[src/rtl/gf16_share_compress_reg_pkg.sv]
// ----------------------------------------------------------------------------
// gf16_share_compress_reg_pkg
//   Shared constants and types for the 4->2 share-compressing register stage
//   that follows the 2->4 share-expanding GF(2^4) multiplier.
//   - SHARE_W   : width of one GF(2^4) element (a nibble)
//   - LANES_DEF : default number of nibble lanes per transfer
//   - share4_t  : the four expanded shares of one transfer
//   - share2_t  : the compressed share pair handed to the next S-box stage
//   - q_op_e    : queue operation of one cycle, encoded as {push, pop}
// ----------------------------------------------------------------------------
package gf16_share_compress_reg_pkg;

   localparam int SHARE_W   = 4;
   localparam int LANES_DEF = 1;

   typedef logic [SHARE_W*LANES_DEF-1:0] share_t;

   typedef struct packed {
      share_t q0;
      share_t q1;
      share_t q2;
      share_t q3;
   } share4_t;

   typedef struct packed {
      share_t s0;
      share_t s1;
   } share2_t;

   typedef enum logic [1:0] {
      OP_IDLE = 2'b00,
      OP_POP  = 2'b01,
      OP_PUSH = 2'b10,
      OP_BOTH = 2'b11
   } q_op_e;

endpackage

[src/rtl/gf16_share_pair_xor.sv]
// ----------------------------------------------------------------------------
// gf16_share_pair_xor
//   Pure combinational XOR of two registered shares. Kept as its own module
//   so the share pairing chosen by the parent stays visible at the instance.
//   Ports:
//     q_a, q_b : registered shares to combine (W bits each)
//     q_x      : q_a ^ q_b
// ----------------------------------------------------------------------------
module gf16_share_pair_xor #(
   parameter int W = 4
) (
   input  logic [W-1:0] q_a,
   input  logic [W-1:0] q_b,
   output logic [W-1:0] q_x
);

   assign q_x = q_a ^ q_b;

endmodule

[src/rtl/gf16_share_compress_reg.sv]
// ----------------------------------------------------------------------------
// gf16_share_compress_reg
//   Receive side of the 2->4 share-expanding GF(2^4) multiply stage. The four
//   expanded shares are registered (glitch barrier) into a 2-entry elastic
//   queue, and the head entry is compressed back to two shares:
//     out_s0 = q0 ^ q1,  out_s1 = q2 ^ q3
//   The fresh mask r0 cancels inside each pair; r1 survives in both outputs.
//   Ports:
//     clk, rst_n          : clock, asynchronous active-low reset
//     clear               : synchronous flush (queue emptied, storage zeroed)
//     in_valid/in_ready   : input handshake, in_ready = (count != 2)
//     in_q0..in_q3        : expanded shares, 4*LANES bits each
//     out_valid/out_ready : output handshake, out_valid = (count != 0)
//     out_s0, out_s1      : compressed pair of the head entry
//     count               : entries held (0..2)
// ----------------------------------------------------------------------------
module gf16_share_compress_reg
   import gf16_share_compress_reg_pkg::*;
#(
   parameter int LANES = LANES_DEF
) (
   input  logic                     clk,
   input  logic                     rst_n,
   input  logic                     clear,
   input  logic                     in_valid,
   output logic                     in_ready,
   input  logic [SHARE_W*LANES-1:0] in_q0,
   input  logic [SHARE_W*LANES-1:0] in_q1,
   input  logic [SHARE_W*LANES-1:0] in_q2,
   input  logic [SHARE_W*LANES-1:0] in_q3,
   output logic                     out_valid,
   input  logic                     out_ready,
   output logic [SHARE_W*LANES-1:0] out_s0,
   output logic [SHARE_W*LANES-1:0] out_s1,
   output logic [1:0]               count
);

   localparam int W = SHARE_W * LANES;

   // Two slots, each holding four uncompressed shares; index 0 is q0.
   logic [3:0][W-1:0] mem [2];
   logic              wr_ptr;
   logic              rd_ptr;
   logic              push;
   logic              pop;
   q_op_e             op;

   // Handshake flags come from the occupancy register only, so no
   // combinational path runs from in_* to out_* or from out_ready to in_ready.
   assign in_ready  = (count != 2'd2);
   assign out_valid = (count != 2'd0);
   assign push      = in_valid & in_ready;
   assign pop       = out_valid & out_ready;
   assign op        = q_op_e'({push, pop});

   // NOTE: the share storage is reset and cleared like any control flop; the
   // zero state is part of the masking story (no residue of old shares), so
   // it cannot be left to power-up contents.
   always_ff @(posedge clk or negedge rst_n) begin
      if (!rst_n) begin
         for (int i = 0; i < 2; i++) mem[i] <= '0;
         wr_ptr <= 1'b0;
         rd_ptr <= 1'b0;
         count  <= 2'd0;
      end else if (clear) begin
         for (int i = 0; i < 2; i++) mem[i] <= '0;
         wr_ptr <= 1'b0;
         rd_ptr <= 1'b0;
         count  <= 2'd0;
      end else begin
         // NOTE: non-blocking assignments let push and pop both see the
         // pre-edge pointers; with count==1 they always address different slots.
         if (push) begin
            mem[wr_ptr] <= {in_q3, in_q2, in_q1, in_q0};
            wr_ptr      <= ~wr_ptr;
         end
         if (pop) begin
            // Wipe the departing entry so an empty slot never holds old shares.
            mem[rd_ptr] <= '0;
            rd_ptr      <= ~rd_ptr;
         end
         case (op)
            OP_PUSH: count <= count + 2'd1;
            OP_POP:  count <= count - 2'd1;
            default: count <= count;
         endcase
      end
   end

   // Compression acts on register outputs only; the head slot of an empty
   // queue has been wiped, so the outputs read zero there.
   gf16_share_pair_xor #(.W(W)) u_pair_01 (
      .q_a (mem[rd_ptr][0]),
      .q_b (mem[rd_ptr][1]),
      .q_x (out_s0)
   );

   gf16_share_pair_xor #(.W(W)) u_pair_23 (
      .q_a (mem[rd_ptr][2]),
      .q_b (mem[rd_ptr][3]),
      .q_x (out_s1)
   );

endmodule
[config.mk]
export PLATFORM = asap7
export DESIGN_NAME = gf16_share_compress_reg
export DESIGN_NICKNAME = d
export VERILOG_FILES = /design/src/rtl/gf16_share_compress_reg_pkg.sv /design/src/rtl/gf16_share_pair_xor.sv /design/src/rtl/gf16_share_compress_reg.sv
export SDC_FILE = /design/constraint.sdc
export NUM_CORES = 1
export LEC_CHECK = 0
export ABC_CLOCK_PERIOD_IN_PS = 300
export BUFFER_PORTS_ARGS = -buffer_cell BUFx2_ASAP7_75t_R
export CORE_MARGIN = 1
export CORE_UTILIZATION = 35
export CORNER = TC
export DETAILED_ROUTE_END_ITERATION = 10
export GPL_TIMING_DRIVEN = 0
export PLACE_DENSITY = 0.56
export SLEW_MARGIN = 30
export SYNTH_ARGS = -nofsm -noshare
export SYNTH_HDL_FRONTEND = slang
export SYNTH_HIERARCHICAL = 1
export SYNTH_MINIMUM_KEEP_SIZE = 0
export SYNTH_SLANG_ARGS = --single-unit
export TNS_END_PERCENT = 1
[constraint.sdc]
# times in ps, capacitances in fF
create_clock -name clk -period 300 [get_ports clk]
set_input_delay 15 -clock clk [delete_from_list [all_inputs] [get_ports clk]]
set_output_delay 15 -clock clk [all_outputs]
set_load 2 [all_outputs]
[asap7_excerpts/config.mk]
# Excerpt of asap7/config.mk
# A value set with ?= is a default, which the design's own settings replace.
export DONT_USE_CELLS          = *x1p*_ASAP7* *xp*_ASAP7*
export DONT_USE_CELLS          += SDF* ICG*
export IO_PLACER_H             ?= M4
export IO_PLACER_V             ?= M5
export MIN_ROUTING_LAYER       ?= M2
export MIN_CLK_ROUTING_LAYER   ?= M4
export MAX_ROUTING_LAYER       ?= M7
[asap7_excerpts/tech.lef]
# Excerpt of asap7/lef/asap7_tech_1x_201209.lef
LAYER M2
  TYPE ROUTING ;
  DIRECTION HORIZONTAL ;
  WIDTH 0.018 ;
  PITCH 0.045 0.036 ;
END M2
LAYER M3
  TYPE ROUTING ;
  DIRECTION VERTICAL ;
  PITCH 0.036 ;
  WIDTH 0.018 ;
END M3
LAYER M4
  TYPE ROUTING ;
  DIRECTION HORIZONTAL ;
  PITCH 0.048 ;
  WIDTH 0.024 ;
END M4
LAYER M5
  TYPE ROUTING ;
  DIRECTION VERTICAL ;
  PITCH 0.048 ;
  WIDTH 0.024 ;
END M5
LAYER M6
  TYPE ROUTING ;
  DIRECTION HORIZONTAL ;
  PITCH 0.064 ;
  WIDTH 0.032 ;
END M6
LAYER M7
  TYPE ROUTING ;
  DIRECTION VERTICAL ;
  PITCH 0.064 ;
  WIDTH 0.032 ;
  TYPE ROUTING ;
  DIRECTION VERTICAL ;
END M7
# Excerpt of asap7/lef/asap7sc7p5t_28_R_1x_220121a.lef
SITE asap7sc7p5t
  CLASS CORE ;
  SIZE 0.054 BY 0.270 ;
END asap7sc7p5t
[asap7_excerpts/setRC.tcl]
# Excerpt of asap7/setRC.tcl
# kohm/um and fF/um, for estimates until the routed wires are extracted.
set_layer_rc -layer M2 -resistance 4.62311E-02 -capacitance 1.84542E-01
set_layer_rc -layer M3 -resistance 3.63251E-02 -capacitance 1.53955E-01
set_layer_rc -layer M4 -resistance 2.03083E-02 -capacitance 1.89434E-01
set_layer_rc -layer M5 -resistance 1.93005E-02 -capacitance 1.71593E-01
set_layer_rc -layer M6 -resistance 1.18619E-02 -capacitance 1.76146E-01
set_layer_rc -layer M7 -resistance 1.25311E-02 -capacitance 1.47030E-01
set_wire_rc -signal -resistance 3.23151E-02 -capacitance 1.73323E-01
set_wire_rc -clock -resistance 5.13971E-02 -capacitance 1.44549E-01
[asap7_excerpts/cells.lib]
/* An excerpt, not the whole library; the values are those that the flow read. Cells: for some kinds
   of gate, the type with the most instances after synthesis (run 1). It also covers part of the
   worst setup path after synthesis (run 1). Delay tables are given for some arcs of that path, cut
   to the rows and columns near its slews and loads. Where several tables fit an arc's edges, the
   slowest sets its delay; tables that set no delay on this path are left out. Units and nominal
   conditions, the same in each file, are given once. Other cells, attributes and tables are
   omitted. */
/* asap7/lib/NLDM/asap7sc7p5t_AO_RVT_TT_nldm_211120.lib.gz */
library (asap7sc7p5t_AO_RVT_TT_nldm_211120) {
  delay_model : table_lookup;
  capacitive_load_unit (1,ff);
  leakage_power_unit : "1pW";
  time_unit : "1ps";
  voltage_unit : "1V";
  nom_temperature : 25;
  nom_voltage : 0.7;
  operating_conditions (PVT_0P7V_25C) {
    process : 1;
    temperature : 25;
    voltage : 0.7;
  }
  lu_table_template (delay_template_7x7_x1) {
    variable_1 : input_net_transition;
    variable_2 : total_output_net_capacitance;
  }
  cell (AO21x1_ASAP7_75t_R) {
    area : 0.08748;
    pin (Y) {
      direction : output;
      function : "(A1 * A2) + (B)";
      timing () {
        related_pin : "A1";
        timing_sense : positive_unate;
        timing_type : combinational;
        cell_fall (delay_template_7x7_x1) {
          index_1 ("20, 40");
          index_2 ("0.72, 1.44, 2.88");
          values ( \
            "24.4273, 27.4572, 32.7291", \
            "29.9196, 33.0527, 38.3962" \
          );
        }
      }
    }
    pin (A1) {
      direction : input;
      capacitance : 0.556025;
      rise_capacitance : 0.556025;
      fall_capacitance : 0.547479;
    }
    pin (A2) {
      direction : input;
      capacitance : 0.57002;
      rise_capacitance : 0.57002;
      fall_capacitance : 0.56961;
    }
    pin (B) {
      direction : input;
      capacitance : 0.570737;
      rise_capacitance : 0.56451;
      fall_capacitance : 0.570737;
    }
  }
}
/* asap7/lib/NLDM/asap7sc7p5t_INVBUF_RVT_TT_nldm_220122.lib.gz */
library (asap7sc7p5t_INVBUF_RVT_TT_nldm_211120) {
  lu_table_template (delay_template_7x7_x1) {
    variable_1 : input_net_transition;
    variable_2 : total_output_net_capacitance;
  }
  cell (INVx4_ASAP7_75t_R) {
    area : 0.08748;
    pin (Y) {
      direction : output;
      function : "!A";
      timing () {
        related_pin : "A";
        timing_sense : negative_unate;
        timing_type : combinational;
        cell_fall (delay_template_7x7_x1) {
          index_1 ("40, 80");
          index_2 ("2.88, 5.76");
          values ( \
            "12.6876, 17.405", \
            "16.5167, 23.0462" \
          );
        }
      }
    }
    pin (A) {
      direction : input;
      capacitance : 2.33645;
      rise_capacitance : 2.3361;
      fall_capacitance : 2.33645;
    }
  }
}
/* asap7/lib/NLDM/asap7sc7p5t_OA_RVT_TT_nldm_211120.lib.gz */
library (asap7sc7p5t_OA_RVT_TT_nldm_211120) {
  lu_table_template (delay_template_7x7_x1) {
    variable_1 : input_net_transition;
    variable_2 : total_output_net_capacitance;
  }
  cell (OA211x2_ASAP7_75t_R) {
    area : 0.11664;
    leakage_power () {
      value : 158.446;
    }
    pin (Y) {
      direction : output;
      function : "(A1 * B * C) + (A2 * B * C)";
      timing () {
        related_pin : "B";
        timing_sense : positive_unate;
        timing_type : combinational;
        when : "(A1 * !A2 * C)";
        cell_rise (delay_template_7x7_x1) {
          index_1 ("5, 10, 20, 40");
          index_2 ("1.44, 2.88, 5.76");
          values ( \
            "26.8818, 31.0281, 37.9467", \
            "28.1596, 32.3016, 39.224", \
            "30.5514, 34.6914, 41.607", \
            "35.2752, 39.3389, 46.2939" \
          );
        }
      }
    }
    pin (A1) {
      direction : input;
      capacitance : 0.488092;
      rise_capacitance : 0.483123;
      fall_capacitance : 0.488092;
    }
    pin (A2) {
      direction : input;
      capacitance : 0.516908;
      rise_capacitance : 0.516651;
      fall_capacitance : 0.516908;
    }
    pin (B) {
      direction : input;
      capacitance : 0.393812;
      rise_capacitance : 0.393812;
      fall_capacitance : 0.387549;
    }
    pin (C) {
      direction : input;
      capacitance : 0.404454;
      rise_capacitance : 0.404454;
      fall_capacitance : 0.395856;
    }
  }
}
/* asap7/lib/NLDM/asap7sc7p5t_SEQ_RVT_TT_nldm_220123.lib */
library (asap7sc7p5t_SEQ_RVT_TT_nldm_220123) {
  cell (DFFASRHQNx1_ASAP7_75t_R) {
    area : 0.37908;
    leakage_power () {
      value : 288.555;
    }
    pin (QN) {
      direction : output;
      function : "IQN";
    }
    pin (CLK) {
      direction : input;
      capacitance : 0.462899;
      rise_capacitance : 0.462899;
      fall_capacitance : 0.461096;
    }
    pin (D) {
      direction : input;
      capacitance : 0.561679;
      rise_capacitance : 0.561679;
      fall_capacitance : 0.558755;
    }
    pin (RESETN) {
      direction : input;
      capacitance : 0.73979;
      rise_capacitance : 0.73979;
      fall_capacitance : 0.737324;
    }
    pin (SETN) {
      direction : input;
      capacitance : 1.07945;
      rise_capacitance : 1.07724;
      fall_capacitance : 1.07945;
    }
    ff (IQN,IQNN) {
      clear : "!SETN";
      clocked_on : "CLK";
      next_state : "!D";
      preset : "!RESETN";
    }
  }
}
/* asap7/lib/NLDM/asap7sc7p5t_SIMPLE_RVT_TT_nldm_211120.lib.gz */
library (asap7sc7p5t_SIMPLE_RVT_TT_nldm_211120) {
  lu_table_template (delay_template_7x7_x1) {
    variable_1 : input_net_transition;
    variable_2 : total_output_net_capacitance;
  }
  cell (NAND2x1_ASAP7_75t_R) {
    area : 0.08748;
    leakage_power () {
      value : 91.2355;
    }
    pin (Y) {
      direction : output;
      function : "(!A) + (!B)";
      timing () {
        related_pin : "B";
        timing_sense : negative_unate;
        timing_type : combinational;
        cell_rise (delay_template_7x7_x1) {
          index_1 ("5, 10, 20, 40");
          index_2 ("0.72, 1.44, 2.88");
          values ( \
            "8.419, 11.4826, 17.3441", \
            "10.162, 13.1686, 19.0423", \
            "13.3084, 16.7799, 22.6515", \
            "17.7759, 22.5123, 29.8862" \
          );
        }
      }
    }
    pin (A) {
      direction : input;
      capacitance : 0.990183;
      rise_capacitance : 0.990183;
      fall_capacitance : 0.953971;
    }
    pin (B) {
      direction : input;
      capacitance : 0.990331;
      rise_capacitance : 0.988843;
      fall_capacitance : 0.990331;
    }
  }
}
; After elaboration in Yosys (flattened, before gate mapping)
; Cells that the tools add are included.
; Widths: inputs -> output; s select.
[totals]
wordCells = 54
register_bits = 36
input_bits = 21
[classes]
addsub = 2
reduce_logical = 6
order_cmp = 4
muxes = 18
n_eq_ne = 3
bitwise = 10
[op_table]
columns = cell, n
row1 = $mux 32, 4
row2 = $mux 16, 5
row3 = $and 32x32->32, 1
row4 = $bwmux 32, 1
row5 = $demux 16 s1, 2
row6 = $not 32->32, 1
row7 = $xor 4x4->4, 2
row8 = $reduce_bool 2->1, 3
row9 = $ge 2x2->1 const B, 2
row10 = $lt 2x1->1 const B, 2
row11 = $mux 1, 4
row12 = $not 1->2, 2
row13 = $pmux 2 s2, 1
row14 = $reduce_bool 3->1, 1
row15 = $add 2x1->2 const B, 1
row16 = $and 1x1->1, 2
row17 = $eq 2x1->1 const B, 1
row18 = $eq 2x2->1 const B, 1
row19 = $logic_and 1x1->1, 2
row20 = $mux 2, 1
row21 = $ne 2x2->1 const B, 1
row22 = $not 1->1, 2
row23 = $sub 2x1->2 const B, 1

; Depth between registers and ports, before layout
; Gate-level depths: netlist (run 1).
[logic_depth]
ltp_word = 11
depth_mapped = 7

; By module
; Netlist (run 1), hierarchy kept.
[by_module_without_submodules]
columns = mod, cells_each, n_inst, area_each_um2, seq_area_each_um2
row1 = gf16_share_compress_reg, 175, 1, 27.702, 13.647
row2 = gf16_share_pair_xor, 4, 2, 0.700, 0.000

; Worst setup path after synthesis (run 1)
; No wires, ideal clock.
[synth_path]
kind = reg2reg
startpoint = register count[1]
endpoint = register mem[28] in the netlist's numbering
t_arrival_ps = 211.7
path_stages_with_launch = 7
setup_ps = 19.7
setup_slack_ps = 68.7
cell_sequence = DFFASRHQNx1 INVx4 AO21x1 BUFx4f BUFx3 NAND2x1 OA211x2
[synth_between]
elab_chain_len = 7
word_cells_on_any_way = 9
[synth_rtl]
columns = item, line_no
row1 = from (decl), gf16_share_compress_reg.sv:35  ; output logic [1:0] count
row2 = from (signal assigned), gf16_share_compress_reg.sv:83  ; OP_PUSH: count <= count + 2'd1;
row3 = from (signal assigned), gf16_share_compress_reg.sv:84  ; OP_POP: count <= count - 2'd1;
row4 = from (signal assigned), gf16_share_compress_reg.sv:85  ; default: count <= count;
row5 = $ne 2x2->1, gf16_share_compress_reg.sv:50  ; assign in_ready = (count != 2'd2);
row6 = $and 1x1->1, gf16_share_compress_reg.sv:52  ; assign push = in_valid & in_ready;
row7 = $mux 32, gf16_share_compress_reg.sv:73  ; if (push) begin
row8 = $mux 32, gf16_share_compress_reg.sv:65  ; end else if (clear) begin
row9 = $and 32x32->32 (no source line), -
row10 = $mux 32 *, gf16_share_compress_reg.sv:77  ; if (pop) begin
row11 = $mux 32 *, gf16_share_compress_reg.sv:65
row12 = "to (signal, indexed assignment)", gf16_share_compress_reg.sv:74  ; mem[wr_ptr] <= {in_q3, in_q2, in_q1, in_q0};
row13 = to (decl), gf16_share_compress_reg.sv:41  ; logic [3:0][W-1:0] mem [2];
; Mark *: on every way between the ends. The rest lies on a longest branch, timed or not. The select of a mux whose other input is x is not followed.
; A chain may end at the register's enable or synchronous reset.

; Final worst setup path (run 1)
[layout_path]
startpoint = register rd_ptr
endpoint = output out_s0[3]
[layout_between]
elab_chain_len = 5
[layout_rtl]
columns = item, line_no
row1 = from (decl), gf16_share_compress_reg.sv:43  ; logic rd_ptr;
row2 = from (signal assigned), gf16_share_compress_reg.sv:80  ; rd_ptr <= ~rd_ptr;
row3 = $not 1->2 (implied by the code), "gf16_share_compress_reg.sv:93, gf16_share_compress_reg.sv:94"
row4 = $mux 16 (3 in a row), -
row5 = $xor 4x4->4, gf16_share_pair_xor.sv:17  ; assign q_x = q_a ^ q_b;
row6 = to (decl), gf16_share_compress_reg.sv:33  ; output logic [SHARE_W*LANES-1:0] out_s0,
; Every way passes these cells. The select of a mux whose other input is x is not followed.

; Cells and area after synthesis (run 1), for the excerpt's cell types
[synth_cells_by_type]
columns = cell_type, n, total_area_um2
row1 = DFFASRHQNx1, 36, 13.647
row2 = NAND2x1, 36, 3.149
row3 = OA211x2, 34, 3.966
row4 = AO21x1, 4, 0.350
row5 = INVx4, 1, 0.087
row6 = types not in the excerpt (17), 72, 7.902
row7 = total, 183, 29.102

; Cell delays on the worst setup path before layout (run 1)
; No wires, ideal clock.
[synth_launch]
kind = reg2reg
launch_clk_at_ps = 0.0
[synth_path_arcs]
columns = cell_type, pins, edge_in_out, input_transition_ps, load_cap_fF, cell_delay_ps
row1 = DFFASRHQNx1, CLK to QN, rise to rise, 0.0, 6.29, 79.6
row2 = INVx4, A to Y, rise to fall, 67.6, 4.41, 18.5
row3 = AO21x1, A1 to Y, fall to fall, 21.3, 1.00, 26.0
row4 = BUFx4f, A to Y, fall to fall, 11.8, 5.34, 22.5
row5 = BUFx3, A to Y, fall to fall, 13.6, 6.59, 26.6
row6 = NAND2x1, B to Y, fall to rise, 19.3, 0.39, 11.5
row7 = OA211x2, B to Y, rise to rise, 15.4, 0.56, 26.9
[synth_capture]
t_arrival_ps = 211.7
required_ps = 280.3
setup_slack_ps = 68.7

==> Flow_metrics.wiki, run 1 <==
{| class="wikitable"
! Metric !! Value
|-
| Outcome || completed
|-
| Final worst-path cycle share || 0.948
|-
| DR WL M3 || between 300 and 400 um
|-
| Number of vias per cell || between 5 and 6
|-
| Placed cell count || ~320
|-
| Kind of end point of the critical path || output pin
|-
| Final number of hold-violating endpoints || 0
|-
| DRC errors left || 0
|-
| Root buf cell || BUFx2_ASAP7_75t_R
|-
| Level count of the clock H-tree || 2
|-
| Combined global-route utilization of all metal layers || 0.0651
|-
| Busiest metal layer after global routing || M2
|-
| Achievable Freq || between 3000 and 4000 MHz
|-
| Cell Rows || 33
|-
| NumNets Final || slightly above 300
|-
| Initial standard-cell utilization of the core || 0.360
|-
| Maximum clock skew at final layout || 3.61 ps
|-
| Iteration count of the initial detailed-routing pass || 2
|-
| Number of slew-limit violations in the final report || 0
|-
| Slowest cell delay on critical path || around 61 ps
|-
| Length in cells of the worst reg-to-reg path || 6
|-
| Power density of the placed cells || about 8400 mW/mm2
|-
| Number of max-cap violations || 0
|-
| M2 layer usage reported by global route || 0.150
|-
| Static leakage || around 25 nW
|-
| M4 usage || 0.0196
|-
| Fillers || 449
|-
| Terminus of the critical flop-to-flop path || mem[30]
|-
| Number of warnings printed during yosys synthesis || 34
|-
| Layout overhead on the synthesized area || 30.1%
|-
| Pin count of the biggest net entering global routing || 37
|-
| GRT Residual Overflow || 0
|-
| DRT antenna net count || 0
|-
| Worst slew slack as a fraction of its limit || 0.504
|-
| Synthesis-stage register bit count || 36
|-
| Die span in x || 11.1 um
|-
| Final antenna diode count || 0
|-
| Worst-path maximum fanout || 10
|-
| Post-Synthesis Cell Area || 29.1 um2
|-
| Pre-CTS worst setup slack || roughly 39 ps
|-
| Maximum vdd drop || roughly 2100 uV
|-
| Count of input and output buffers || 31
|-
| Final Non-Filler Cells || ~350
|-
| Worst EP arrival || ~270 ps
|-
| Ratio of cells with drive above 1 in the final layout || 0.498
|-
| Placer's final routability congestion estimate || between 0.5 and 0.6
|-
| Slowest cell on crit path || DFFASRHQNx1_ASAP7_75t_R
|-
| M2 Routed Length || between 200 and 250 um
|-
| Io pins || 33
|-
| Total Power || roughly 0.32 mW
|-
| M4 wirelength from detailed routing || 55 um
|-
| Die extent in y || approximately 11 um
|-
| Clock latency on the worst-skew pair || about 53 ps
|-
| Start point of the critical path || rd_ptr
|-
| Min cycle time layout || around 280 ps
|-
| Type of the most critical hold path || input port to async pin
|-
| Category of the critical setup timing path || register to output pin
|-
| Maximum number of buffers from clock root to sink || 2
|-
| Distinct cell type count after synthesis || 22
|-
| TritonCTS Buffers || 5
|-
| Synthesized instance count || roughly 180
|-
| CORE AREA || between 80 and 90 um2
|-
| Total half-perimeter wirelength after legalization and detailed placement || roughly 400 um
|-
| Reg-to-reg setup timing slack || approximately 54 ps
|-
| Clock transition at path regs || roughly 37 ps
|-
| Die outline area || 124 um2
|-
| Global-route track usage on M3 || 0.128
|-
| Via Count || between 2,000 and 2,500
|-
| Transition time at the pin with the least slew margin || 159 ps
|-
| Global-route wire length before repair || between 900 and 1000 um
|-
| Per-instance average area after synthesis || between 0.15 and 0.2 um2
|-
| WL/cell || 1.75 um
|-
| Cell-by-cell listing of the critical path || BUFx3, INVx4, BUFx6f, AOI21x1, XOR2x1, BUFx2
|-
| CTS tree || done
|-
| Startpoint types || register
|-
| Number of DRC violations after detailed-routing iteration 0 || 32
|-
| Worst reg2reg path startpoint || count[1]
|-
| Number of clock sinks || 36
|-
| Wire length reported by the detailed router || a little over 600 um
|-
| Required time reported for the critical path endpoint || approximately 290 ps
|-
| Setup ws final || roughly 16 ps
|-
| Seq/Total Area, Yosys || 0.469
|-
| RSZ-0062 raised after global routing || no
|-
| # setup viols final || 0
|-
| TNS Setup || 0 ps
|-
| Vias in the first global route || a little over 2,000
|}
worst max-delay path by stage:
stage / endpoint / slack [ps] / cells past startpoint
CTS: out_s0[3] / 2 / 6
detailed placement: out_s0[1] / 39 / 6
global placement: out_s0[1] / 39 / 6
global route: out_s1[1] / 0.7 / 6
finish: out_s0[3] / 16 / 6
floorplan: mem[28] / 69 / 6
worst max-delay path: cells and delay by family (launching register included):
kind                   cells  cell delay, ps
XOR/XNOR                   1              26
buffers and inverters      4             105
AO/OA/AOI/OAI              1              17
flip-flops                 1              61
per-layer routing:
metal | share of wire | vias up
M5 | 0.031 | 0
M7 | 0 | -
M1 | - | 783
M4 | 0.089 | 25
M2 | 0.39 | 1157
M3 | 0.49 | 109
M6 | 0 | 0
timing repair:
item	4_1_cts	5_1_grt
endpoints found under the setup margin	8	8
setup buffers	0	0
endpoints found under the hold margin	71	12
hold buffers	23	7
resized for setup	3	3
cells in the mapped netlist:
library cell	instances	area (um2)
INVx2_ASAP7_75t_R	1	0.0583
NAND2x2_ASAP7_75t_R	2	0.292
DFFASRHQNx1_ASAP7_75t_R	36	13.6
INVx1_ASAP7_75t_R	4	0.175
INVx4_ASAP7_75t_R	1	0.0875
NAND2x1_ASAP7_75t_R	36	3.15
OA211x2_ASAP7_75t_R	34	3.97
AO211x2_ASAP7_75t_R	1	0.233
OA21x2_ASAP7_75t_R	3	0.306
AND2x2_ASAP7_75t_R	17	1.49
OR2x2_ASAP7_75t_R	1	0.0875
TIEHIx1_ASAP7_75t_R	1	0.0437
AO21x1_ASAP7_75t_R	4	0.350
OR3x1_ASAP7_75t_R	1	0.0875
BUFx4f_ASAP7_75t_R	1	0.117
XOR2x1_ASAP7_75t_R	8	1.40
BUFx6f_ASAP7_75t_R	5	0.729
BUFx3_ASAP7_75t_R	4	0.350
AOI21x1_ASAP7_75t_R	17	1.98
BUFx2_ASAP7_75t_R	4	0.292
NOR2x1_ASAP7_75t_R	1	0.0875
AOI211x1_ASAP7_75t_R	1	0.175
layout make-up:
cell class	count	area [um2]	share of cell area
multi-input cells	126	13.6	0.359
plain buffers	14	1.57	0.0416
tie cells	36	1.57	0.0416
clock inverters	2	0.160	0.00424
inverters	6	0.350	0.00924
flip-flops and latches	36	13.6	0.361
well taps	66	1.92	0.0508
repair buffers	61	4.45	0.117
clock buffers	6	0.569	0.0150
registers in the layout, indices dropped and copies added, names as in the netlist:
signal and count:
mem 32, count 2, wr_ptr 1, rd_ptr 1
layout by cell type (no fill, tap or decap), types with 3 or more instances in the layout:
| cell type | count |
|---|---|
| AND2x2_ASAP7_75t_R | 17 |
| AO21x1_ASAP7_75t_R | 4 |
| AOI21x1_ASAP7_75t_R | 17 |
| BUFx2_ASAP7_75t_R | 68 |
| BUFx3_ASAP7_75t_R | 5 |
| BUFx6f_ASAP7_75t_R | 6 |
| DFFASRHQNx1_ASAP7_75t_R | 36 |
| INVx1_ASAP7_75t_R | 4 |
| INVx4_ASAP7_75t_R | 3 |
| NAND2x1_ASAP7_75t_R | 36 |
| OA211x2_ASAP7_75t_R | 34 |
| OA21x2_ASAP7_75t_R | 3 |
| TIEHIx1_ASAP7_75t_R | 36 |
| XOR2x1_ASAP7_75t_R | 8 |
per-stage QoR:
stage / hold slack, ps / util / instance area [um2]
2_1_floorplan: -6.16 / - / 30.6
3_3_place_gp: 33.9 / 0.431 / 34.8
3_5_place_dp: 33.8 / 0.431 / 34.8
4_1_cts: 0.143 / 0.461 / 37.3
5_1_grt: 0.00542 / 0.468 / 37.8
6_report: 0.249 / 0.468 / 37.8
cell families after synthesis:
logic type | Yosys count | share of synthesized area
AOI/OAI and AO/OA | 60 | 0.241
xor gates and xnor gates | 8 | 0.0481
buffers and inverters | 20 | 0.0621
DFF | 36 | 0.469
other | 1 | 0.00150
and+or+nand+nor | 58 | 0.178
where the power goes:
group | internal [mW] | leakage (nW) | switching [mW] | total, mW
combinational | 0.0597 | 18.7 | 0.0580 | 0.118
sequential | 0.105 | 5.46 | 0.00826 | 0.113
clock | 0.0339 | 0.827 | 0.0523 | 0.0863
total | 0.199 | 25.0 | 0.119 | 0.317
No activity file was read; power rests on OpenSTA's default activity.
==> inputs of run 2 (changes only) <==
--- a/config.mk
+++ b/config.mk
@@ -5,6 +5,7 @@
 export SDC_FILE = /design/constraint.sdc
 export NUM_CORES = 1
 export LEC_CHECK = 0
+export ABC_AREA = 1
 export ABC_CLOCK_PERIOD_IN_PS = 300
 export BUFFER_PORTS_ARGS = -buffer_cell BUFx2_ASAP7_75t_R
 export CORE_MARGIN = 1
==> run 2 against run 1 <==
Against the previous run:
- synthesized cell count grew 31%
- fmax decreased by 2.9%
- largest power group unchanged
- highest routed layer unchanged
- sequential share of layout area shrank 3.5 points
==> Flow_metrics.wiki, run 2 <==
{| class="wikitable"
! Metric !! Value
|-
| Post-Synthesis Cell Area || 32.8 um2 (+13%)
|-
| Maximum clock skew at final layout || 4.65 ps (+1.04 ps)
|-
| Main flop type after synthesis || DFFASRHQNx1_ASAP7_75t_R
|-
| Final antenna diode count || 0 (unchanged)
|-
| Per-instance average area after synthesis || 0.137 um2 (-14%)
|-
| Internal power consumption || 0.181 mW (-9.0%)
|-
| Worst slew slack as a fraction of its limit || 0.486 (-0.0181)
|-
| Number of max-cap violations || 0 (unchanged)
|-
| Root buf cell || BUFx2_ASAP7_75t_R
|-
| Length in cells of the worst reg-to-reg path || 7 (+1)
|-
| Util after Layout || 0.462 (-0.00662)
|-
| Placer's final routability congestion estimate || 0.506 (-4.7%)
|-
| Kind of end point of the critical path || output pin
|-
| Endpoint of the worst hold-timing path || mem[31]
|-
| Maximum number of buffers from clock root to sink || 2 (unchanged)
|-
| Final worst-path cycle share || 0.976 (+0.0284)
|-
| Number of vias per cell || 5.61 (-4.4%)
|-
| Sequential share of power || 0.346 (-0.011)
|-
| Setup ws final || 7.17 ps (-8.51 ps)
|-
| Commonest cells in the synthesized netlist || NAND2x1_ASAP7_75t_R, DFFASRHQNx1_ASAP7_75t_R, NOR2x1_ASAP7_75t_R
|-
| Terminus of the critical flop-to-flop path || mem[24]
|-
| Die outline area || 136 um2 (+10%)
|-
| Category of the critical setup timing path || register to output pin
|-
| Clock latency on the worst-skew pair || 52 ps (about the same)
|-
| RSZ-0062 raised after global routing || yes
|-
| # setup viols final || 0 (unchanged)
|-
| Ratio of cells with drive above 1 in the final layout || 0.322 (-0.176)
|-
| Io pins || 33 (unchanged)
|-
| Flip-flop count of the largest register after layout || 32 (unchanged)
|-
| Clock transition at path regs || 34 ps (-3 ps)
|-
| Switch share || 0.402 (+0.0278)
|-
| Register with the most flip-flops || mem
|-
| Die span in x || 11.7 um (+5.1%)
|-
| Number of DRC violations after detailed-routing iteration 0 || 25 (-22%)
|-
| Synthesized instance count || 239 (+31%)
|-
| DRT antenna net count || 0 (unchanged)
|-
| Wire length reported by the detailed router || 668 um (+7.9%)
|-
| Outcome || completed
|-
| Share of the synthesized area in the top cell type || 0.416 (-0.0529)
|-
| TritonCTS Buffers || 5 (unchanged)
|-
| Iteration count of the initial detailed-routing pass || 2 (unchanged)
|-
| Type of the most critical hold path || input port to register
|-
| Power density of the placed cells || 7210 mW/mm2 (-14%)
|-
| Final Non-Filler Cells || 418 (+18%)
|-
| Worst Min Path Start || in_q3[3]
|-
| Layout overhead on the synthesized area || 27.8%
|-
| Synth area leaders || DFFASRHQNx1_ASAP7_75t_R, NAND2x1_ASAP7_75t_R, NOR2x1_ASAP7_75t_R
|-
| Worst-path maximum fanout || 10 (unchanged)
|-
| Seq/Total Area, Yosys || 0.416 (-0.0529)
|-
| Required time reported for the critical path endpoint || 285 ps (about the same)
|-
| Worst EP arrival || 278 ps (+9 ps)
|-
| Worst reg2reg path startpoint || count[1]
|-
| Cell Rows || 35 (+6.1%)
|-
| Commonest non-fill, non-tap cell in the layout || BUFx2_ASAP7_75t_R
|-
| Level count of the clock H-tree || 2 (unchanged)
|-
| Number of warnings printed during yosys synthesis || 34 (unchanged)
|-
| Proportion of power drawn by combinational gates || 0.384 (+0.013)
|-
| Xor and xnor area share after synthesis || 0.0427 (-0.00543)
|-
| Simple-Gate Fraction of Synth Area || 0.277 (+0.0985)
|-
| DRC errors left || 0 (unchanged)
|-
| Distinct cell type count after synthesis || 24 (+9.1%)
|-
| CTS tree || done
|-
| Final number of hold-violating endpoints || 0 (unchanged)
|-
| Maximum vdd drop || 1970 uV (-6.6%)
|-
| Pre-CTS worst setup slack || 26.9 ps (-11.8 ps)
|-
| Pin count of the biggest net entering global routing || 37 (unchanged)
|-
| Part of the power in the clock network || 0.270 (-0.002)
|-
| NumNets Final || 368 (+20%)
|-
| Placed Instance Area || 38.7 um2 (+11%)
|-
| Registers with the most flip-flops || mem (32), count (2)
|-
| Transition time at the pin with the least slew margin || 165 ps (+5.79 ps)
|-
| Combined global-route utilization of all metal layers || 0.0625 (-0.00260)
|-
| Via Count || 2,347 (+13%)
|-
| Buffer count from post-CTS setup fixing || 0 (unchanged)
|-
| Share of flip-flops with an asynchronous set or reset || 1.00 (unchanged)
|-
| CORE AREA || 90.8 um2 (+12%)
|-
| Startpoint types || register
|-
| Combinational family with the most area after synthesis || simple AND/OR/NAND/NOR gates
|-
| Count of input and output buffers || 32 (+3.2%)
|-
| Number of slew-limit violations in the final report || 0 (unchanged)
|-
| Static leakage || 29.3 nW (+17%)
|-
| Switching power total || 0.121 mW (+2.3%)
|-
| Achievable Freq || 3410 MHz (-2.9%)
|-
| WL/cell || 1.60 um (-8.9%)
|-
| Most common cell in the netlist || NAND2x1_ASAP7_75t_R
|-
| Synthesis-stage register bit count || 36 (unchanged)
|-
| Compound-cell area share of the yosys netlist || 0.182 (-0.0588)
|-
| GRT Residual Overflow || 0 (unchanged)
|-
| Total Power || 0.302 mW (-4.8%)
|-
| Worst hold slack after final layout || 2.40 ps (+2.15 ps)
|-
| Vias in the first global route || 2,287 (+13%)
|-
| Min cycle time layout || 293 ps (+8.51 ps)
|-
| Fillers || 523 (+16%)
|-
| Area leader, netlist || DFFASRHQNx1_ASAP7_75t_R
|-
| Global-route wire length before repair || 1080 um (+7.9%)
|-
| Placed cell count || 376 (+19%)
|-
| TNS Setup || 0 ps (unchanged)
|-
| Commonest cells after routing, fill and taps aside || BUFx2_ASAP7_75t_R, NAND2x1_ASAP7_75t_R, DFFASRHQNx1_ASAP7_75t_R, TIEHIx1_ASAP7_75t_R, NOR2x1_ASAP7_75t_R
|-
| Die extent in y || 11.7 um (+5.1%)
|-
| Synthesized-area fraction occupied by adder cells || 0 (unchanged)
|-
| Design area || 41.9 um2 (+11%)
|-
| Number of clock sinks || 36 (unchanged)
|-
| Total half-perimeter wirelength after legalization and detailed placement || 453 um (+12%)
|-
| Worst hold path cell count || 4
|-
| Reg-to-reg setup timing slack || 25 ps (-29 ps)
|-
| Initial standard-cell utilization of the core || 0.361 (+0.00113)
|}
## run 2: changes by cell type after synthesis, moves of 14 or more
| cell | change |
|---|---|
| AO21x1_ASAP7_75t_R | +14 |
| OA21x2_ASAP7_75t_R | +15 |
| AND2x2_ASAP7_75t_R | -17 |
| NOR2x1_ASAP7_75t_R | +34 |
| INVx1_ASAP7_75t_R | +18 |
| OA211x2_ASAP7_75t_R | -34 |
| AND3x1_ASAP7_75t_R | +16 |
## run 2: routing by layer
| layer | up-vias | global-route usage | routed length, um |
|---|---|---|---|
| M7 | - | 0 | 0 |
| M4 | 21 | 0.0166 | 42 |
| M1 | 928 | - | - |
| M6 | 0 | 0 | 0 |
| M5 | 0 | 0.0168 | 20 |
| M2 | 1286 | 0.142 | 278 |
| M3 | 112 | 0.129 | 327 |
## run 2: area by class of cell
type	count	area, um2	share of cell area
multi-input combinational	164	16.5	0.393
sequential	36	13.6	0.325
timing repair buffer	66	4.81	0.115
tap	70	2.04	0.0487
tie	36	1.57	0.0376
buffer	14	1.55	0.0369
inverter	24	1.17	0.0278
clock buffer	8	0.685	0.0163
## run 2: how the worst max path moves through the flow
| stage | from | cells after the start | slack, ps | end |
|---|---|---|---|---|
| 6_report | rd_ptr | 6 | 7 | out_s0[1] |
| 5_1_grt | rd_ptr | 6 | -4 | out_s0[1] |
| 4_1_cts | rd_ptr | 6 | 0.2 | out_s0[1] |
| 3_5_place_dp | count[1] | 7 | 27 | mem[23] |
| 3_3_place_gp | count[1] | 7 | 29 | mem[25] |
| 2_1_floorplan | count[1] | 7 | 54 | mem[20] |
## run 2: kinds of logic (layout without fill, tap and decap cells)
kind of cell,count (synthesis),after routing
AOI/OAI and AO/OA,58,58
DFF,36,36
and+or+nand+nor,98,98
buffers and inverters,38,112
other,1,36
xor gates and xnor gates,8,8
## run 2: power groups by stage
| stage | clock network (mW) | logic (mW) | registers, mW |
|---|---|---|---|
| 6_report | 0.0816 | 0.116 | 0.105 |
| 5_1_grt | 0.0866 | 0.122 | 0.105 |
| 4_1_cts | 0.0818 | 0.116 | 0.105 |
| 3_5_place_dp | 0 | 0.109 | 0.108 |
| 3_3_place_gp | 0 | 0.109 | 0.108 |
| 2_1_floorplan | 0 | 0.0821 | 0.107 |
## run 2: timing repair
action / 4_1_cts / 5_1_grt
gates resized for setup: 2 / 1
pin swaps: 0 / 0
hold buffers: 30 / 4
endpoints found under the setup margin: 8 / 8
endpoints found under the hold margin: 69 / 4
## run 2: worst max-delay path: stages (launching register included)
cell	delay [ps]
DFFASRHQNx1_ASAP7_75t_R	59
BUFx2_ASAP7_75t_R	33
BUFx4f_ASAP7_75t_R	35
NOR2x1_ASAP7_75t_R	17
AO21x1_ASAP7_75t_R	29
XOR2x1_ASAP7_75t_R	27
BUFx2_ASAP7_75t_R	23
==> inputs of run 3 (changes only) <==
--- a/config.mk
+++ b/config.mk
@@ -8,12 +8,15 @@
 export ABC_AREA = 1
 export ABC_CLOCK_PERIOD_IN_PS = 300
 export BUFFER_PORTS_ARGS = -buffer_cell BUFx2_ASAP7_75t_R
+export CELL_PAD_IN_SITES_DETAIL_PLACEMENT = 0
+export CELL_PAD_IN_SITES_GLOBAL_PLACEMENT = 1
+export CORE_ASPECT_RATIO = 1.25
 export CORE_MARGIN = 1
 export CORE_UTILIZATION = 35
 export CORNER = TC
 export DETAILED_ROUTE_END_ITERATION = 10
 export GPL_TIMING_DRIVEN = 0
-export PLACE_DENSITY = 0.56
+export PLACE_DENSITY = 0.66
 export SLEW_MARGIN = 30
 export SYNTH_ARGS = -nofsm -noshare
 export SYNTH_HDL_FRONTEND = slang
==> run 3 against run 2 <==
Against the previous run:
- sequential share of layout area is 0.36 points lower
- hold slack better by 1.0 ps
- non-clock buffer count up 2
- sequential power about the same
- clock skew about the same
==> Flow_metrics.wiki, run 3 (same netlist as run 2, synthesis figures left out) <==
{| class="wikitable"
! Metric !! Value
|-
| Outcome || completed
|-
| Initial standard-cell utilization of the core || 0.363 (+0.00169)
|-
| Total half-perimeter wirelength after legalization and detailed placement || 469 um (+3.6%)
|-
| NumNets Final || 370 (+0.54%)
|-
| Static leakage || 29.7 nW (+1.4%)
|-
| Ratio of cells with drive above 1 in the final layout || 0.326 (+0.00388)
|-
| Count of input and output buffers || 32 (unchanged)
|-
| Root buf cell || BUFx2_ASAP7_75t_R
|-
| Transition time at the pin with the least slew margin || 167 ps (+2.07 ps)
|-
| Number of max-cap violations || 0 (unchanged)
|-
| M2 Routed Length || 268 um (-3.6%)
|-
| Final Non-Filler Cells || 428 (+2.4%)
|-
| Fillers || 562 (+7.5%)
|-
| Achievable Freq || 3480 MHz (+1.9%)
|-
| Number of slew-limit violations in the final report || 0 (unchanged)
|-
| # setup viols final || 0 (unchanged)
|-
| Final antenna diode count || 0 (unchanged)
|-
| Worst EP arrival || 272 ps (-5 ps)
|-
| Die extent in y || 12.8 um (+9.8%)
|-
| Clock latency on the worst-skew pair || 53 ps (about the same)
|-
| Kind of end point of the critical path || output pin
|-
| Io pins || 33 (unchanged)
|-
| DR WL M3 || 352 um (+7.6%)
|-
| Worst slew slack as a fraction of its limit || 0.479 (-0.00648)
|-
| Number of DRC violations after detailed-routing iteration 0 || 42 (+68%)
|-
| TritonCTS Buffers || 5 (unchanged)
|-
| WL/cell || 1.60 um (+0.15%)
|-
| Min cycle time layout || 287 ps (-5.48 ps)
|-
| Final number of hold-violating endpoints || 0 (unchanged)
|-
| Clock transition at path regs || 33 ps (about the same)
|-
| Maximum number of buffers from clock root to sink || 2 (unchanged)
|-
| Category of the critical setup timing path || register to output pin
|-
| Registers with the most flip-flops || mem (32), count (2)
|-
| Worst-path maximum fanout || 10 (unchanged)
|-
| Cell Rows || 39 (+11%)
|-
| Maximum clock skew at final layout || 4.61 ps (-0.0383 ps)
|-
| Final worst-path cycle share || 0.958 (-0.0183)
|-
| Vias in the first global route || 2,366 (+3.5%)
|-
| DRT antenna net count || 0 (unchanged)
|-
| Commonest cells after routing, fill and taps aside || BUFx2_ASAP7_75t_R, NAND2x1_ASAP7_75t_R, DFFASRHQNx1_ASAP7_75t_R, TIEHIx1_ASAP7_75t_R, NOR2x1_ASAP7_75t_R
|-
| DRC errors left || 0 (unchanged)
|-
| Startpoint types || register
|-
| Combined global-route utilization of all metal layers || 0.0678 (+0.00522)
|-
| Placed cell count || 384 (+2.1%)
|-
| TNS Setup || 0 ps (unchanged)
|-
| Number of clock sinks || 36 (unchanged)
|-
| Via Count || 2,307 (-1.7%)
|-
| Global-route wire length before repair || 1160 um (+8.2%)
|-
| Top routing layer in use || M5
|-
| Iteration count of the initial detailed-routing pass || 4 (+2)
|-
| CTS tree || done
|-
| CORE AREA || 90.4 um2 (-0.47%)
|-
| Die span in x || 10.7 um (-8.7%)
|-
| Commonest non-fill, non-tap cell in the layout || BUFx2_ASAP7_75t_R
|-
| Maximum vdd drop || 2340 uV (+19%)
|-
| Required time reported for the critical path endpoint || 285 ps (about the same)
|-
| Level count of the clock H-tree || 2 (unchanged)
|-
| Wire length reported by the detailed router || 685 um (+2.5%)
|-
| Number of vias per cell || 5.39 (-4.0%)
|-
| Layout overhead on the synthesized area || 29.2%
|-
| Power density of the placed cells || 7170 mW/mm2 (-0.54%)
|-
| GRT Residual Overflow || 0 (unchanged)
|-
| M4 wirelength from detailed routing || 41 um (-2.4%)
|-
| Register with the most flip-flops || mem
|-
| Total Power || 0.304 mW (+0.57%)
|-
| Die outline area || 137 um2 (+0.18%)
|-
| Type of the most critical hold path || input port to async pin
|-
| Flip-flop count of the largest register after layout || 32 (unchanged)
|-
| RSZ-0062 raised after global routing || yes
|-
| Pin count of the biggest net entering global routing || 37 (unchanged)
|-
| Placer's final routability congestion estimate || 0.548 (+8.2%)
|}
-- run 3: report_power, final --
group          switching, mW  total [mW]  internal (mW)
Clock                 0.0473      0.0818         0.0345
Sequential           0.00522       0.105         0.0994
Combinational         0.0695       0.117         0.0479
-- run 3: stage by stage --
stage | setup slack (ps) | instance area (um2) | hold slack, ps | utilization
final | 12.6 | 42.4 | 3.42 | 0.469
after CTS | -0.299 | 42.2 | 0.159 | 0.467
after detailed placement | 28.8 | 38.9 | 44.6 | 0.431
after floorplan | 53.7 | 34.3 | -6.16 | -
after global placement | 28.7 | 38.9 | 44.1 | 0.431
after global routing | -1.24 | 42.4 | 2.22 | 0.469
-- run 3: final cells by class --
class / count / area (um2) / share of cell area
tap: 78 / 2.27 / 0.0536
sequential: 36 / 13.6 / 0.322
multi-input combinational: 164 / 16.5 / 0.388
clock buffer: 8 / 0.685 / 0.0162
timing repair buffer: 68 / 4.96 / 0.117
inverter: 24 / 1.17 / 0.0275
buffer: 14 / 1.63 / 0.0385
tie: 36 / 1.57 / 0.0371
-- run 3: per-layer routing --
layer	GRT usage	vias up
M7	0	-
M6	0	0
M5	0.0237	0
M4	0.0196	19
M3	0.140	70
M2	0.147	1285
M1	-	933
-- run 3: worst paths after layout --
path	to	startpoint	cells past startpoint	slack, ps
worst max-delay path	out_s0[3]	rd_ptr	5	13
worst min-delay path	mem[0]	rst_n	2	3
max in group asynchronous	mem[7]	rst_n	2	262
worst min register to register	mem[28]	mem[28]	3	73
min in group clk	mem[15]	clear	4	6
worst max register to register	mem[21]	count[1]	7	28
-- run 3: critical path, cell delays in order (launching register included) --
cell and delay (ps):
DFFASRHQNx1_ASAP7_75t_R 60, BUFx2_ASAP7_75t_R 35, BUFx2_ASAP7_75t_R 40, AO21x1_ASAP7_75t_R 34, XOR2x1_ASAP7_75t_R 26, BUFx2_ASAP7_75t_R 22
-- run 3: what timing repair did --
| item | CTS | global route |
|---|---|---|
| setup buffers | 0 | 0 |
| gates resized for setup | 2 | 4 |
| hold buffers | 35 | 1 |
| setup endpoints to repair | 8 | 8 |
| endpoints found under the hold margin | 71 | 1 |
